File: src/rtl/kbd_rx_fifo_if.sv
`default_nettype none
// ============================================================================
// Module   : kbd_rx_fifo_if
// Purpose  : CPU bus read path and interrupt handshake of the keyboard buffer.
// Revision : 1.0 - initial release
// ============================================================================
interface kbd_rx_fifo_if;
    logic [63:0] bus_address;
    logic        bus_read_enable;
    logic [63:0] bus_read_data;
    logic [3:0]  irq_vector;
    logic        irq_ack;

    modport master (
        output bus_address, bus_read_enable, irq_ack,
        input  bus_read_data, irq_vector
    );

    modport slave (
        input  bus_address, bus_read_enable, irq_ack,
        output bus_read_data, irq_vector
    );
endinterface
`default_nettype wire

File: src/rtl/kbd_rx_fifo.sv
`default_nettype none
// ============================================================================
// Module   : kbd_rx_fifo
// Purpose  : Keystroke FIFO served at KEY_ADDR with a one-shot IRQ handshake.
//            Define KBD_STATUS_REG_EN to add the status register at KEY_ADDR+8.
// Revision : 1.0 - initial release
// ============================================================================
module kbd_rx_fifo #(
    parameter int          DEPTH    = 16,
    parameter logic [63:0] KEY_ADDR = 64'h0000_8000,
    parameter logic [3:0]  IRQ_VEC  = 4'd1
) (
    input  logic                    CLOCK_50,
    input  logic                    reset,
    input  logic                    key_pressed_i,
    input  logic [7:0]              key_ascii_i,
    kbd_rx_fifo_if.slave            bus,
    output logic [$clog2(DEPTH):0]  fifo_count_o,
    output logic                    overflow_o
);
    localparam int                c_AW      = $clog2(DEPTH);
    localparam logic [c_AW:0]     c_PTR_ONE = 1;

    typedef enum logic [1:0] {
        IDLE   = 2'd0,
        REQ    = 2'd1,
        SERVED = 2'd2
    } irq_state_t;

    logic [7:0]   mem_q [DEPTH];
    logic [c_AW:0] wr_ptr_q, wr_ptr_d;
    logic [c_AW:0] rd_ptr_q, rd_ptr_d;
    logic [63:0]  rd_data_q, rd_data_d;
    logic         overflow_q, overflow_d;
    logic         key_prev_q;
    logic         rd_prev_q;
    irq_state_t   irq_state_q;
    logic [3:0]   irq_vec_q;

    logic w_push, w_rd_sel, w_rd_edge, w_empty, w_full, w_wr_en, w_pop, w_st_edge;

    assign w_push    = key_pressed_i & ~key_prev_q & (key_ascii_i != 8'd0);
    assign w_rd_sel  = bus.bus_read_enable && (bus.bus_address == KEY_ADDR);
    assign w_rd_edge = w_rd_sel & ~rd_prev_q;
    assign w_empty   = (wr_ptr_q == rd_ptr_q);
    assign w_full    = (wr_ptr_q[c_AW] != rd_ptr_q[c_AW]) &&
                       (wr_ptr_q[c_AW-1:0] == rd_ptr_q[c_AW-1:0]);
    // A pop in the same cycle does not make room for a push against a full FIFO.
    assign w_wr_en   = w_push & ~w_full;
    assign w_pop     = w_rd_edge & ~w_empty;

    assign fifo_count_o      = wr_ptr_q - rd_ptr_q;
    assign overflow_o        = overflow_q;
    assign bus.bus_read_data = rd_data_q;
    assign bus.irq_vector    = irq_vec_q;

`ifdef KBD_STATUS_REG_EN
    logic st_prev_q;
    logic w_st_sel;

    assign w_st_sel  = bus.bus_read_enable && (bus.bus_address == KEY_ADDR + 64'd8);
    assign w_st_edge = w_st_sel & ~st_prev_q;

    always_ff @(posedge CLOCK_50 or negedge reset) begin
        if (!reset) begin
            st_prev_q <= 1'b0;
        end else begin
            st_prev_q <= w_st_sel;
        end
    end
`else
    assign w_st_edge = 1'b0;
`endif

    always_comb begin
        wr_ptr_d   = wr_ptr_q;
        rd_ptr_d   = rd_ptr_q;
        rd_data_d  = rd_data_q;
        overflow_d = overflow_q;
        if (w_wr_en) wr_ptr_d = wr_ptr_q + c_PTR_ONE;
        if (w_pop)   rd_ptr_d = rd_ptr_q + c_PTR_ONE;
        if (w_rd_edge) begin
            rd_data_d = w_empty ? 64'd0 : {56'd0, mem_q[rd_ptr_q[c_AW-1:0]]};
        end else if (w_st_edge) begin
            rd_data_d = {overflow_q, 55'd0, 8'(fifo_count_o)};
        end
        // A drop in the same cycle as a status read wins over the clear.
        if (w_st_edge)         overflow_d = 1'b0;
        if (w_push && w_full)  overflow_d = 1'b1;
    end

    always_ff @(posedge CLOCK_50) begin
        if (w_wr_en) mem_q[wr_ptr_q[c_AW-1:0]] <= key_ascii_i;
    end

    always_ff @(posedge CLOCK_50 or negedge reset) begin
        if (!reset) begin
            wr_ptr_q   <= '0;
            rd_ptr_q   <= '0;
            rd_data_q  <= 64'd0;
            overflow_q <= 1'b0;
            key_prev_q <= 1'b0;
            rd_prev_q  <= 1'b0;
        end else begin
            wr_ptr_q   <= wr_ptr_d;
            rd_ptr_q   <= rd_ptr_d;
            rd_data_q  <= rd_data_d;
            overflow_q <= overflow_d;
            key_prev_q <= key_pressed_i;
            rd_prev_q  <= w_rd_sel;
        end
    end

    always_ff @(posedge CLOCK_50 or negedge reset) begin
        if (!reset) begin
            irq_state_q <= IDLE;
            irq_vec_q   <= 4'd0;
        end else begin
            case (irq_state_q)
                IDLE: begin
                    if (!w_empty && !bus.irq_ack) begin
                        irq_state_q <= REQ;
                        irq_vec_q   <= IRQ_VEC;
                    end
                end
                REQ: begin
                    if (bus.irq_ack) begin
                        irq_state_q <= SERVED;
                        irq_vec_q   <= 4'd0;
                    end
                end
                SERVED: begin
                    if (w_empty && !bus.irq_ack) irq_state_q <= IDLE;
                end
                default: begin
                    irq_state_q <= IDLE;
                    irq_vec_q   <= 4'd0;
                end
            endcase
        end
    end
endmodule
`default_nettype wire

File: src/flat_wrapper.sv
// flat-port wrapper written by rule: the top's interface ports become plain ports
module kbd_rx_fifo_flat 
#(
    parameter int          DEPTH    = 16,
    parameter logic [63:0] KEY_ADDR = 64'h0000_8000,
    parameter logic [3:0]  IRQ_VEC  = 4'd1
)
  (CLOCK_50, reset, key_pressed_i, key_ascii_i, fifo_count_o, overflow_o, bus_bus_address, bus_bus_read_enable, bus_irq_ack, bus_bus_read_data, bus_irq_vector);
  kbd_rx_fifo_if bus_i ();
  input  logic CLOCK_50;
  input  logic reset;
  input  logic key_pressed_i;
  input  logic [7:0] key_ascii_i;
  output logic [$clog2(DEPTH):0] fifo_count_o;
  output logic overflow_o;
  input wire logic [$bits(bus_i.bus_address)-1:0] bus_bus_address;
  input wire logic [$bits(bus_i.bus_read_enable)-1:0] bus_bus_read_enable;
  input wire logic [$bits(bus_i.irq_ack)-1:0] bus_irq_ack;
  output wire logic [$bits(bus_i.bus_read_data)-1:0] bus_bus_read_data;
  output wire logic [$bits(bus_i.irq_vector)-1:0] bus_irq_vector;
  assign bus_i.bus_address = bus_bus_address;
  assign bus_i.bus_read_enable = bus_bus_read_enable;
  assign bus_i.irq_ack = bus_irq_ack;
  assign bus_bus_read_data = bus_i.bus_read_data;
  assign bus_irq_vector = bus_i.irq_vector;
  kbd_rx_fifo #(.DEPTH(DEPTH), .KEY_ADDR(KEY_ADDR), .IRQ_VEC(IRQ_VEC)) u_core (.CLOCK_50(CLOCK_50), .reset(reset), .key_pressed_i(key_pressed_i), .key_ascii_i(key_ascii_i), .bus(bus_i), .fifo_count_o(fifo_count_o), .overflow_o(overflow_o));
endmodule
File: config.mk
export PLATFORM = ihp-sg13g2
export DESIGN_NAME = kbd_rx_fifo_flat
export DESIGN_NICKNAME = d
export VERILOG_FILES = /design/src/rtl/kbd_rx_fifo_if.sv /design/src/rtl/kbd_rx_fifo.sv /design/src/flat_wrapper.sv
export SDC_FILE = /design/constraint.sdc
export NUM_CORES = 1
export LEC_CHECK = 0
export ABC_CLOCK_PERIOD_IN_PS = 3000
export BUFFER_PORTS_ARGS = -buffer_cell sg13g2_buf_2
export CORE_MARGIN = 20
export CORE_UTILIZATION = 60
export DETAILED_ROUTE_END_ITERATION = 10
export PLACE_DENSITY = 0.95
export SYNTH_ARGS = -nofsm -noshare
export SYNTH_HDL_FRONTEND = slang
export SYNTH_SLANG_ARGS = --single-unit
File: constraint.sdc
create_clock -name CLOCK_50 -period 3 [get_ports CLOCK_50]
set_clock_uncertainty 0.2 [all_clocks]
set_input_delay 0.15 -clock CLOCK_50 [delete_from_list [all_inputs] [get_ports CLOCK_50]]
set_output_delay 0.15 -clock CLOCK_50 [all_outputs]
set_load 0.05 [all_outputs]
==> results_dict.tcl, run 1 <==
set metrics [dict create \
    hold_class "input port to flop" \
    drt_iter0_drc 511 \
    routedWlPerCell_microns 38.2 \
    syn_avg_cell_area_sq_um 23.3 \
    place_congestion 0.625 \
    power_frac_seq_pct 53.4 \
    ir_worst_vdd_uv 4280 \
    cp_max_fo 3 \
    final_cell_area_sq_mm 0.0171 \
    p_sw_mw 1.62 \
    hpwl_microns 22300 \
    hold_viol_final 0 \
    rrSetupSlack_ns 0.61 \
    period_share_pct 88.4 \
    num_tap_cells 0 \
    ys_types 30 \
    reg2reg_to "u_core.mem_q[7][4]" \
    h-tree-depth 5 \
    crit_start "bus_bus_address[15]" \
    drv_fanout 1 \
    synth_seq_area_share_pct 53.9 \
    gr-total-overflow 0 \
    placed_area_sq_mm 0.0152 \
    yosys.area.top_type "dfrbpq_1" \
    comb_power_share_pct 16.6 \
    arrival_ns 2.69 \
    grt_usage_pct 12.1 \
    switching_share_pct 21.1 \
    regArea_sq_mm 0.00745 \
    antenna_found_initial 0 \
    endpoint_kind "flop" \
    insertedDiodeCount 0 \
    status "finished with violations" \
    worst-slew-pin-transition_ns 0.766 \
    die_w_microns 192 \
    grt_max_degree 17 \
    antenna_left 0 \
    grt_pass1_wl_microns 48200 \
    setup_violations 0 \
    viasPerCell 6.47 \
    nets 950 \
    report.final.slew_viol_count 0 \
    r2r-start "u_core.wr_ptr_q[3]" \
    die_h_microns 192 \
    portBuffers 91 \
    yosysTopAreaCellShare_pct 53.9 \
    initial_core_util_pct 62.0 \
    routed_wl_microns 33600 \
    die_area_sq_mm 0.0368 \
    intPower_mw 6.06 \
    cts_tree "done" \
    cp.required_ns 3.04 \
    multi_input_area_sq_mm 0.00521 \
    rows 39 \
    cap_violations 0 \
    clock_path_buffers 3 \
    dp_slack_ns 0.772 \
    drcViolationCount 0 \
    syn_to_final_growth_pct 23.4 \
    power_frac_clock_pct 30.0 \
    yosysWarningCount 1 \
    cts_buffers 49 \
    ys_ff_latch 152 \
    dpl.cell_count 801 \
    cts_sinks 152 \
    n_fill_cell 753 \
    power_leakage_nw 479 \
    min_period_ns 2.65 \
    layout-drive-gt1-share_pct 16.0 \
    path_class "input port to flop" \
    clock_latency_ns 0.37 \
    max_freq_mhz 377 \
    ys.flop_type "dfrbpq_1" \
    syn_area_sq_mm 0.0138 \
    utilization_pct 76.6 \
    layout.cells.non_filler 879 \
    synthTopCellsByArea "dfrbpq_1 54%, mux2_1 18%, mux4_1 8.5%" \
    crit_path_end "u_core.rd_ptr_q[4]" \
    p_per_area_mw_per_mm2 450 \
    violations "max-fanout violations" \
    timing.slew.headroom_pct 69.4 \
    fin_ws_ns 0.348 \
    drt_pre_antenna_iters 5 \
    ioPinCount 151 \
    tns_ns 0 \
    rsz0062_at_grt "no" \
    clkSlewWorstSetupHoldPaths_ns 0.03 \
    first_global_vias 5721 \
    coreArea_sq_mm 0.0223 \
    synthCells 593 \
    vias 5687 \
    worst-r2r-cell-count 6 \
    critPathLaunchType "input port" \
    cts_root_buffer "buf_8" \
]
## synthesized netlist by cell type, drive strengths merged (2+ instances only)
cell and number:
a21o 3, a21oi 13, a221oi 2, a22oi 11, and2 2, and4 2, buf 109, dfrbpq 152
inv 8, mux2 136, mux4 31, nand2 9, nand2b 10, nand3 3, nand3b 4, nand4 5
nor2 28, nor2b 7, nor3 4, nor4 18, o21ai 14, xnor2 10, xor2 9
## worst min-delay path by stage
stage / startpoint / end / slack [ns] / cells past startpoint
after detailed placement: key_pressed_i / u_core.key_prev_q / 0.07 / 1
after global placement: u_core.overflow_o / u_core.overflow_o / 0.07 / 2
after global routing: key_pressed_i / u_core.key_prev_q / 0.06 / 2
after CTS: key_pressed_i / u_core.key_prev_q / 0.06 / 2
final: key_pressed_i / u_core.key_prev_q / 0.07 / 2
after floorplan: key_pressed_i / u_core.key_prev_q / -0.02 / 0
## cell families (layout without fill, tap and decap cells)
family / Yosys count / count (layout) / synth area share (%)
AOI/OAI and AO/OA: 43 / 43 / 3.16
xor gates and xnor gates: 19 / 19 / 1.99
buffers and inverters: 117 / 218 / 8.39
DFF: 152 / 152 / 53.9
muxes: 167 / 167 / 26.4
other: 2 / 187 / 0.105
and+or+nand+nor: 93 / 93 / 6.10
## worst max-delay path: stages
cell and delay (ns):
dlygate4sd3_1 0.35, buf_2 0.08, nand4_1 0.12, dlygate4sd3_1 0.44
nor3_1 0.21, dlygate4sd3_1 0.44, nand4_1 0.14, dlygate4sd3_1 0.47
nor4_1 0.15, xor2_1 0.14
## power by group through the flow
stage	sequential, mW	clock (mW)	combinational, mW
after global placement	4.05	0	1.14
after CTS	4.10	2.30	1.25
final	4.10	2.31	1.28
after floorplan	3.96	0	1.05
after detailed placement	4.10	0	1.19
after global routing	4.15	2.39	1.35
## sequential cells by signal, summed over array words and instances (netlist names)
name	flops
u_core.bus.bus_read_data	8
u_core.mem_q	128
u_core.bus.irq_vector	1
u_core.irq_state_q	2
u_core.wr_ptr_q	5
u_core.rd_prev_q	1
u_core.key_prev_q	1
u_core.rd_ptr_q	5
u_core.overflow_o	1
## routing by layer
| layer | global-route usage [%] | wire (microns) | up-vias | part of all wire, % |
|---|---|---|---|---|
| Metal2 | 32.6 | 17300 | 2727 | 52 |
| Metal4 | 1.79 | 3280 | 4 | 9.7 |
| Metal3 | 16.2 | 13000 | 362 | 39 |
| Metal1 | - | - | 2594 | - |
| Metal5 | 0 | 23 | - | 0.068 |
## placed cells by master, fill, tap and decap left out, types with 14 or more instances in the layout
| master | count |
|---|---|
| buf_16 | 16 |
| buf_2 | 91 |
| tielo | 59 |
| mux4_1 | 31 |
| dfrbpq_1 | 152 |
| buf_1 | 41 |
| nor2_1 | 28 |
| o21ai_1 | 14 |
| dlygate4sd3_1 | 21 |
| tiehi | 128 |
| buf_8 | 33 |
| mux2_1 | 136 |
| inv_1 | 16 |
| nor4_1 | 18 |
## what timing repair did
item | CTS | global route
hold buffers | 21 | 0
hold endpoints to repair | 86 | 0
setup buffers | 0 | 0
resized for setup | 0 | 0
## through the flow
stage | hold WS (ns) | total power [mW]
global placement | 0.0678 | 5.20
floorplan | -0.0178 | 5.01
global route | 0.0583 | 7.90
CTS | 0.0592 | 7.65
finish | 0.0731 | 7.69
detailed placement | 0.0718 | 5.29
## area by class of cell
class                   instances  share of cell area [%]
clock inverters                 8                   0.255
inverters                       8                   0.255
clock buffers                  49                    8.81
repair buffers                153                    8.59
tie cells                     187                    7.95
multi-input cells             322                    30.5
flip-flops and latches        152                    43.6
No activity file was read; power rests on OpenSTA's default activity.
==> run 2: changes to the inputs <==
- CELL_PAD_IN_SITES_DETAIL_PLACEMENT: not set -> 0
- CELL_PAD_IN_SITES_GLOBAL_PLACEMENT: not set -> 1
- CORE_UTILIZATION: 60 -> 51
==> run 2 against run 1 <==
Effect of this change:
- the flow still finishes with violations (max-fanout violations)
- count of clock-buffer cells in the layout did not move
- clock power barely moved
- non-clock buffer count increased by 2
==> results_dict.tcl, run 2 (synthesis gave the netlist of run 1 again) <==
set metrics [dict create \
    worstPathCellList "buf_1, buf_1, buf_1, mux4_1, a22oi_1, a21oi_1, mux2_1" \
    cts_tree "done" \
    endpoint_kind "flop" \
    clock_latency_ns 0.37 \
    drt-metal2-wl_microns 14300 \
    grt_pass1_wl_microns 42200 \
    setup_violations 0 \
    clock_path_buffers 3 \
    ctsHoldBuffers 17 \
    rrSetupSlack_ns 0.66 \
    max_freq_mhz 427 \
    critPathMaxStageDelay_ns 0.41 \
    tns_ns 0 \
    placed_area_sq_mm 0.0152 \
    reg2reg_to "u_core.bus.bus_read_data[4]" \
    wl_metal3_microns 13500 \
    drcViolationCount 0 \
    gr-usage-metal4_pct 0.558 \
    gr-total-overflow 0 \
    cpMaxStageDelayCell "buf_1" \
    cts_buffers 49 \
    clkSlewWorstSetupHoldPaths_ns 0.03 \
    coreArea_sq_mm 0.0261 \
    arrival_ns 2.39 \
    crit_path_end "u_core.bus.bus_read_data[4]" \
    power_leakage_nw 693 \
    ioPinCount 151 \
    use_metal2_pct 21.0 \
    final_cell_mix "152 x dfrbpq_1, 136 x mux2_1, 128 x tiehi" \
    hpwl_microns 21400 \
    die_area_sq_mm 0.0419 \
    crit_buf_inv 3 \
    period_share_pct 78.1 \
    largest_reg_flops 128 \
    die_h_microns 205 \
    min_period_ns 2.34 \
    path_class "flop to flop" \
    first_global_vias 5472 \
    worst-r2r-cell-count 7 \
    crit_family "buffers and inverters" \
    final_cell_area_sq_mm 0.0170 \
    cts_sinks 152 \
    status "finished with violations" \
    rows 42 \
    design_power_total_mw 7.58 \
    die_w_microns 205 \
    initial_core_util_pct 53.0 \
    drt_pre_antenna_iters 4 \
    antenna_found_initial 0 \
    holdWs_ns 0.0363 \
    worst-slew-pin-transition_ns 0.535 \
    grt_max_degree 17 \
    antenna_left 0 \
    critPathLaunchType "flop" \
    cts_setup_buffers 0 \
    cap_violations 0 \
    portBuffers 91 \
    syn_to_final_growth_pct 23.3 \
    utilization_pct 65.4 \
    routedWlPerCell_microns 32.6 \
    insertedDiodeCount 0 \
    violations "max-fanout violations" \
    layout-drive-gt1-share_pct 16.0 \
    report.final.slew_viol_count 0 \
    h-tree-depth 5 \
    n_fill_cell 1167 \
    hold_viol_final 0 \
    wl_metal4_microns 814 \
    crit_top_cell "buf_1" \
    num_tap_cells 0 \
    layout.cells.non_filler 881 \
    layout_commonest_cell "dfrbpq_1" \
    dpl.cell_count 807 \
    cp.required_ns 3.05 \
    p_per_area_mw_per_mm2 445 \
    grt_usage_pct 8.99 \
    fin_ws_ns 0.658 \
    dp_slack_ns 0.666 \
    path_depth 7 \
    drt_iter0_drc 228 \
    top_usage_layer "Metal2" \
    drv_fanout 1 \
    crit_start "u_core.rd_ptr_q[0]" \
    cts_root_buffer "buf_8" \
    viasPerCell 5.71 \
    hold_class "input port to flop" \
    nets 952 \
    timing.slew.headroom_pct 78.6 \
    place_congestion 0.708 \
    cp_max_fo 8 \
    ctsResizeCount 0 \
    rsz0062_at_grt "no" \
    vias 5029 \
    metal3_usage_pct 15.1 \
    ir_worst_vdd_uv 9700 \
    r2r-start "u_core.rd_ptr_q[0]" \
    routed_wl_microns 28700 \
]
==> run 2: cell types whose count changed in the layout (fill, tap and decap cells not counted) <==
cell / change
dlygate4sd3_1: -4
buf_1: +6
==> run 2: routing by layer <==
| metal | vias up | part of all wire (%) |
|---|---|---|
| Metal2 | 2343 | 50 |
| Metal3 | 83 | 47 |
| Metal4 | 2 | 2.8 |
| Metal5 | - | 0.11 |
| Metal1 | 2601 | - |
==> run 2: where the power goes <==
group | switching [mW] | internal (mW)
logic | 0.524 | 0.701
registers | 0.294 | 3.77
clock network | 0.698 | 1.59
==> run 2: worst min-delay path, stage by stage <==
cell     delay, ns
buf_2         0.05
nor4_1        0.04
nand2_1       0.05
nor2_1        0.04
nand4_1       0.09
nor4_1        0.07
xor2_1        0.07
==> run 2: worst min-delay path by stage <==
stage | from | to | depth (start not counted)
6_report | bus_bus_address[18] | u_core.rd_ptr_q[4] | 7
5_1_grt | key_pressed_i | u_core.key_prev_q | 2
4_1_cts | bus_bus_address[18] | u_core.rd_ptr_q[4] | 7
3_5_place_dp | key_pressed_i | u_core.key_prev_q | 1
3_3_place_gp | key_pressed_i | u_core.key_prev_q | 1
2_1_floorplan | key_pressed_i | u_core.key_prev_q | 0
==> run 2: area by class of cell <==
cell class	count	area, sq um	share of cell area [%]
multi-input combinational	322	5210	30.5
clock inverter	8	43.5	0.255
clock buffer	49	1500	8.82
inverter	8	43.5	0.255
timing repair buffer	155	1440	8.47
sequential	152	7450	43.7
tie	187	1360	7.96
==> run 3: changes to the inputs <==
- ABC_CLOCK_PERIOD_IN_PS: 3000 -> 2100
- CORE_UTILIZATION: 51 -> 42
- PLACE_DENSITY: 0.95 -> 0.85
- clock period: 3 -> 2.1 ns (I/O delays scaled with it)
==> run 3 against run 2 <==
Effect of this change:
- the run still ends with max-fanout violations unresolved
- non-clock buffer count up 37
- design area is 3.3% higher
- utilization is 11 points lower
- combinational power rose by 45%
- routed wire length shrank 4.4%
- via count is 0.46% higher
- critical path depth grew 2
- first-iteration DRC count up 2.2%
==> results_dict.tcl, run 3 (synthesis gave the netlist of run 1 again) <==
set metrics [dict create \
    die_h_microns 221 \
    max_freq_mhz 483 \
    initial_core_util_pct 43.0 \
    nets 989 \
    arrival_ns 2.11 \
    cts_buffers 49 \
    portBuffers 91 \
    path_class "input port to flop" \
    min_period_ns 2.07 \
    endpoint_kind "flop" \
    coreArea_sq_mm 0.0321 \
    insertedDiodeCount 0 \
    drv_fanout 1 \
    ir_worst_vdd_uv 6600 \
    critPathMaxStageDelay_ns 0.46 \
    power_leakage_nw 1040 \
    gr-total-overflow 0 \
    cpMaxStageDelayCell "dlygate4sd3_1" \
    rows 47 \
    wl_metal3_microns 13900 \
    viasPerCell 5.50 \
    cap_violations 0 \
    first_global_vias 5554 \
    antenna_left 0 \
    hold_class "input port to flop" \
    crit_top_cell "dlygate4sd3_1" \
    routedWlPerCell_microns 29.9 \
    critPathLaunchType "input port" \
    holdWs_ns 0.0342 \
    syn_to_final_growth_pct 27.3 \
    layout_commonest_cell "dfrbpq_1" \
    violations "max-fanout violations" \
    timing.slew.headroom_pct 84.3 \
    num_tap_cells 0 \
    largest_reg_flops 128 \
    die_area_sq_mm 0.0490 \
    p_per_area_mw_per_mm2 614 \
    routed_wl_microns 27400 \
    clock_latency_ns 0.37 \
    crit_buf_inv 4 \
    cts_sinks 152 \
    ioPinCount 151 \
    cts_root_buffer "buf_8" \
    cts_tree "done" \
    grt_usage_pct 7.29 \
    drt_iter0_drc 233 \
    period_share_pct 98.5 \
    final_cell_mix "152 x dfrbpq_1, 136 x mux2_1, 128 x tiehi" \
    status "finished with violations" \
    vias 5052 \
    layout-drive-gt1-share_pct 16.8 \
    place_congestion 0.531 \
    cp.required_ns 2.14 \
    drt_pre_antenna_iters 4 \
    tns_ns 0 \
    clock_path_buffers 3 \
    grt_max_degree 17 \
    report.final.slew_viol_count 0 \
    grt_pass1_wl_microns 40300 \
    setup_violations 0 \
    h-tree-depth 5 \
    drt-metal2-wl_microns 13000 \
    crit_family "buffers and inverters" \
    hold_viol_final 0 \
    die_w_microns 221 \
    hpwl_microns 20000 \
    drcViolationCount 0 \
    cp_max_fo 2 \
    clkSlewWorstSetupHoldPaths_ns 0.03 \
    wl_metal4_microns 568 \
    worst-slew-pin-transition_ns 0.393 \
    antenna_found_initial 0 \
    worstPathCellList "dlygate4sd3_1, buf_2, nor4_1, dlygate4sd3_1, nand4_1, nor2_1, nand4_1, dlygate4sd3_1, xnor2_1" \
]
run 3: cell count changes in the layout (fill, tap and decap cells not counted), sizes merged:
cell         previous run  this run
buf                   187       196
dlygate4sd3            17        45
run 3: power breakdown:
part           internal (mW)  switching (mW)
Clock                   2.27           0.995
Sequential              5.39           0.391
Combinational           1.04           0.733
Total                   8.70            2.12
run 3: cell type report:
type                            instances  area [sq um]
Clock buffer                           49          1500
Clock inverter                          8          43.5
Fill cell                            1617         14500
Inverter                                8          45.4
Multi-Input combinational cell        322          5230
Sequential cell                       152          7450
Tie cell                              187          1360
Timing Repair Buffer                  192          1980
run 3: metal layers:
metal	up-vias	GRT usage, %	share of wire, %
Metal1	2671	-	-
Metal2	2300	16.5	47
Metal3	79	12.9	51
Metal4	2	0.154	2.1
Metal5	-	0	0
run 3: timing repair:
item,in CTS,in global routing
endpoints found under the hold margin,89,0
setup endpoints to repair,1,3
pin swaps,1,1
resized for setup,0,6
hold buffers,45,0
cloned,0,0
setup buffers,1,1
run 3: stage by stage:
step | cell area (sq um) | utilization (%) | cells | power [mW] | setup WS, ns
2_1_floorplan | 15200 | - | 778 | 7.16 | 0.569
3_3_place_gp | 15300 | 47.5 | 814 | 7.48 | 0.260
3_5_place_dp | 15300 | 47.5 | 814 | 7.52 | 0.251
4_1_cts | 17600 | 54.7 | 917 | 10.8 | 0.00128
5_1_grt | 17600 | 54.8 | 918 | 11.2 | -0.00260
6_report | 17600 | 54.8 | 918 | 10.8 | 0.0307
run 3: worst register-to-register path, stage by stage (launching register included):
cell	delay, ns
dfrbpq_1	0.23
buf_1	0.29
buf_1	0.34
mux4_1	0.31
a22oi_1	0.16
a21oi_1	0.12
mux2_1	0.13
run 3: worst paths after layout:
kind,from,endpoint,slack (ns),depth (start not counted)
setup reg to reg,u_core.rd_ptr_q[0],u_core.bus.bus_read_data[5],0.20,6
min in group asynchronous,reset,u_core.rd_prev_q,0.14,2
hold / removal,bus_bus_address[58],u_core.rd_ptr_q[2],0.03,7
setup / recovery,bus_bus_address[37],u_core.rd_ptr_q[0],0.03,9
hold reg to reg,u_core.overflow_o,u_core.overflow_o,0.08,2
max in group asynchronous,reset,u_core.rd_ptr_q[1],1.05,4
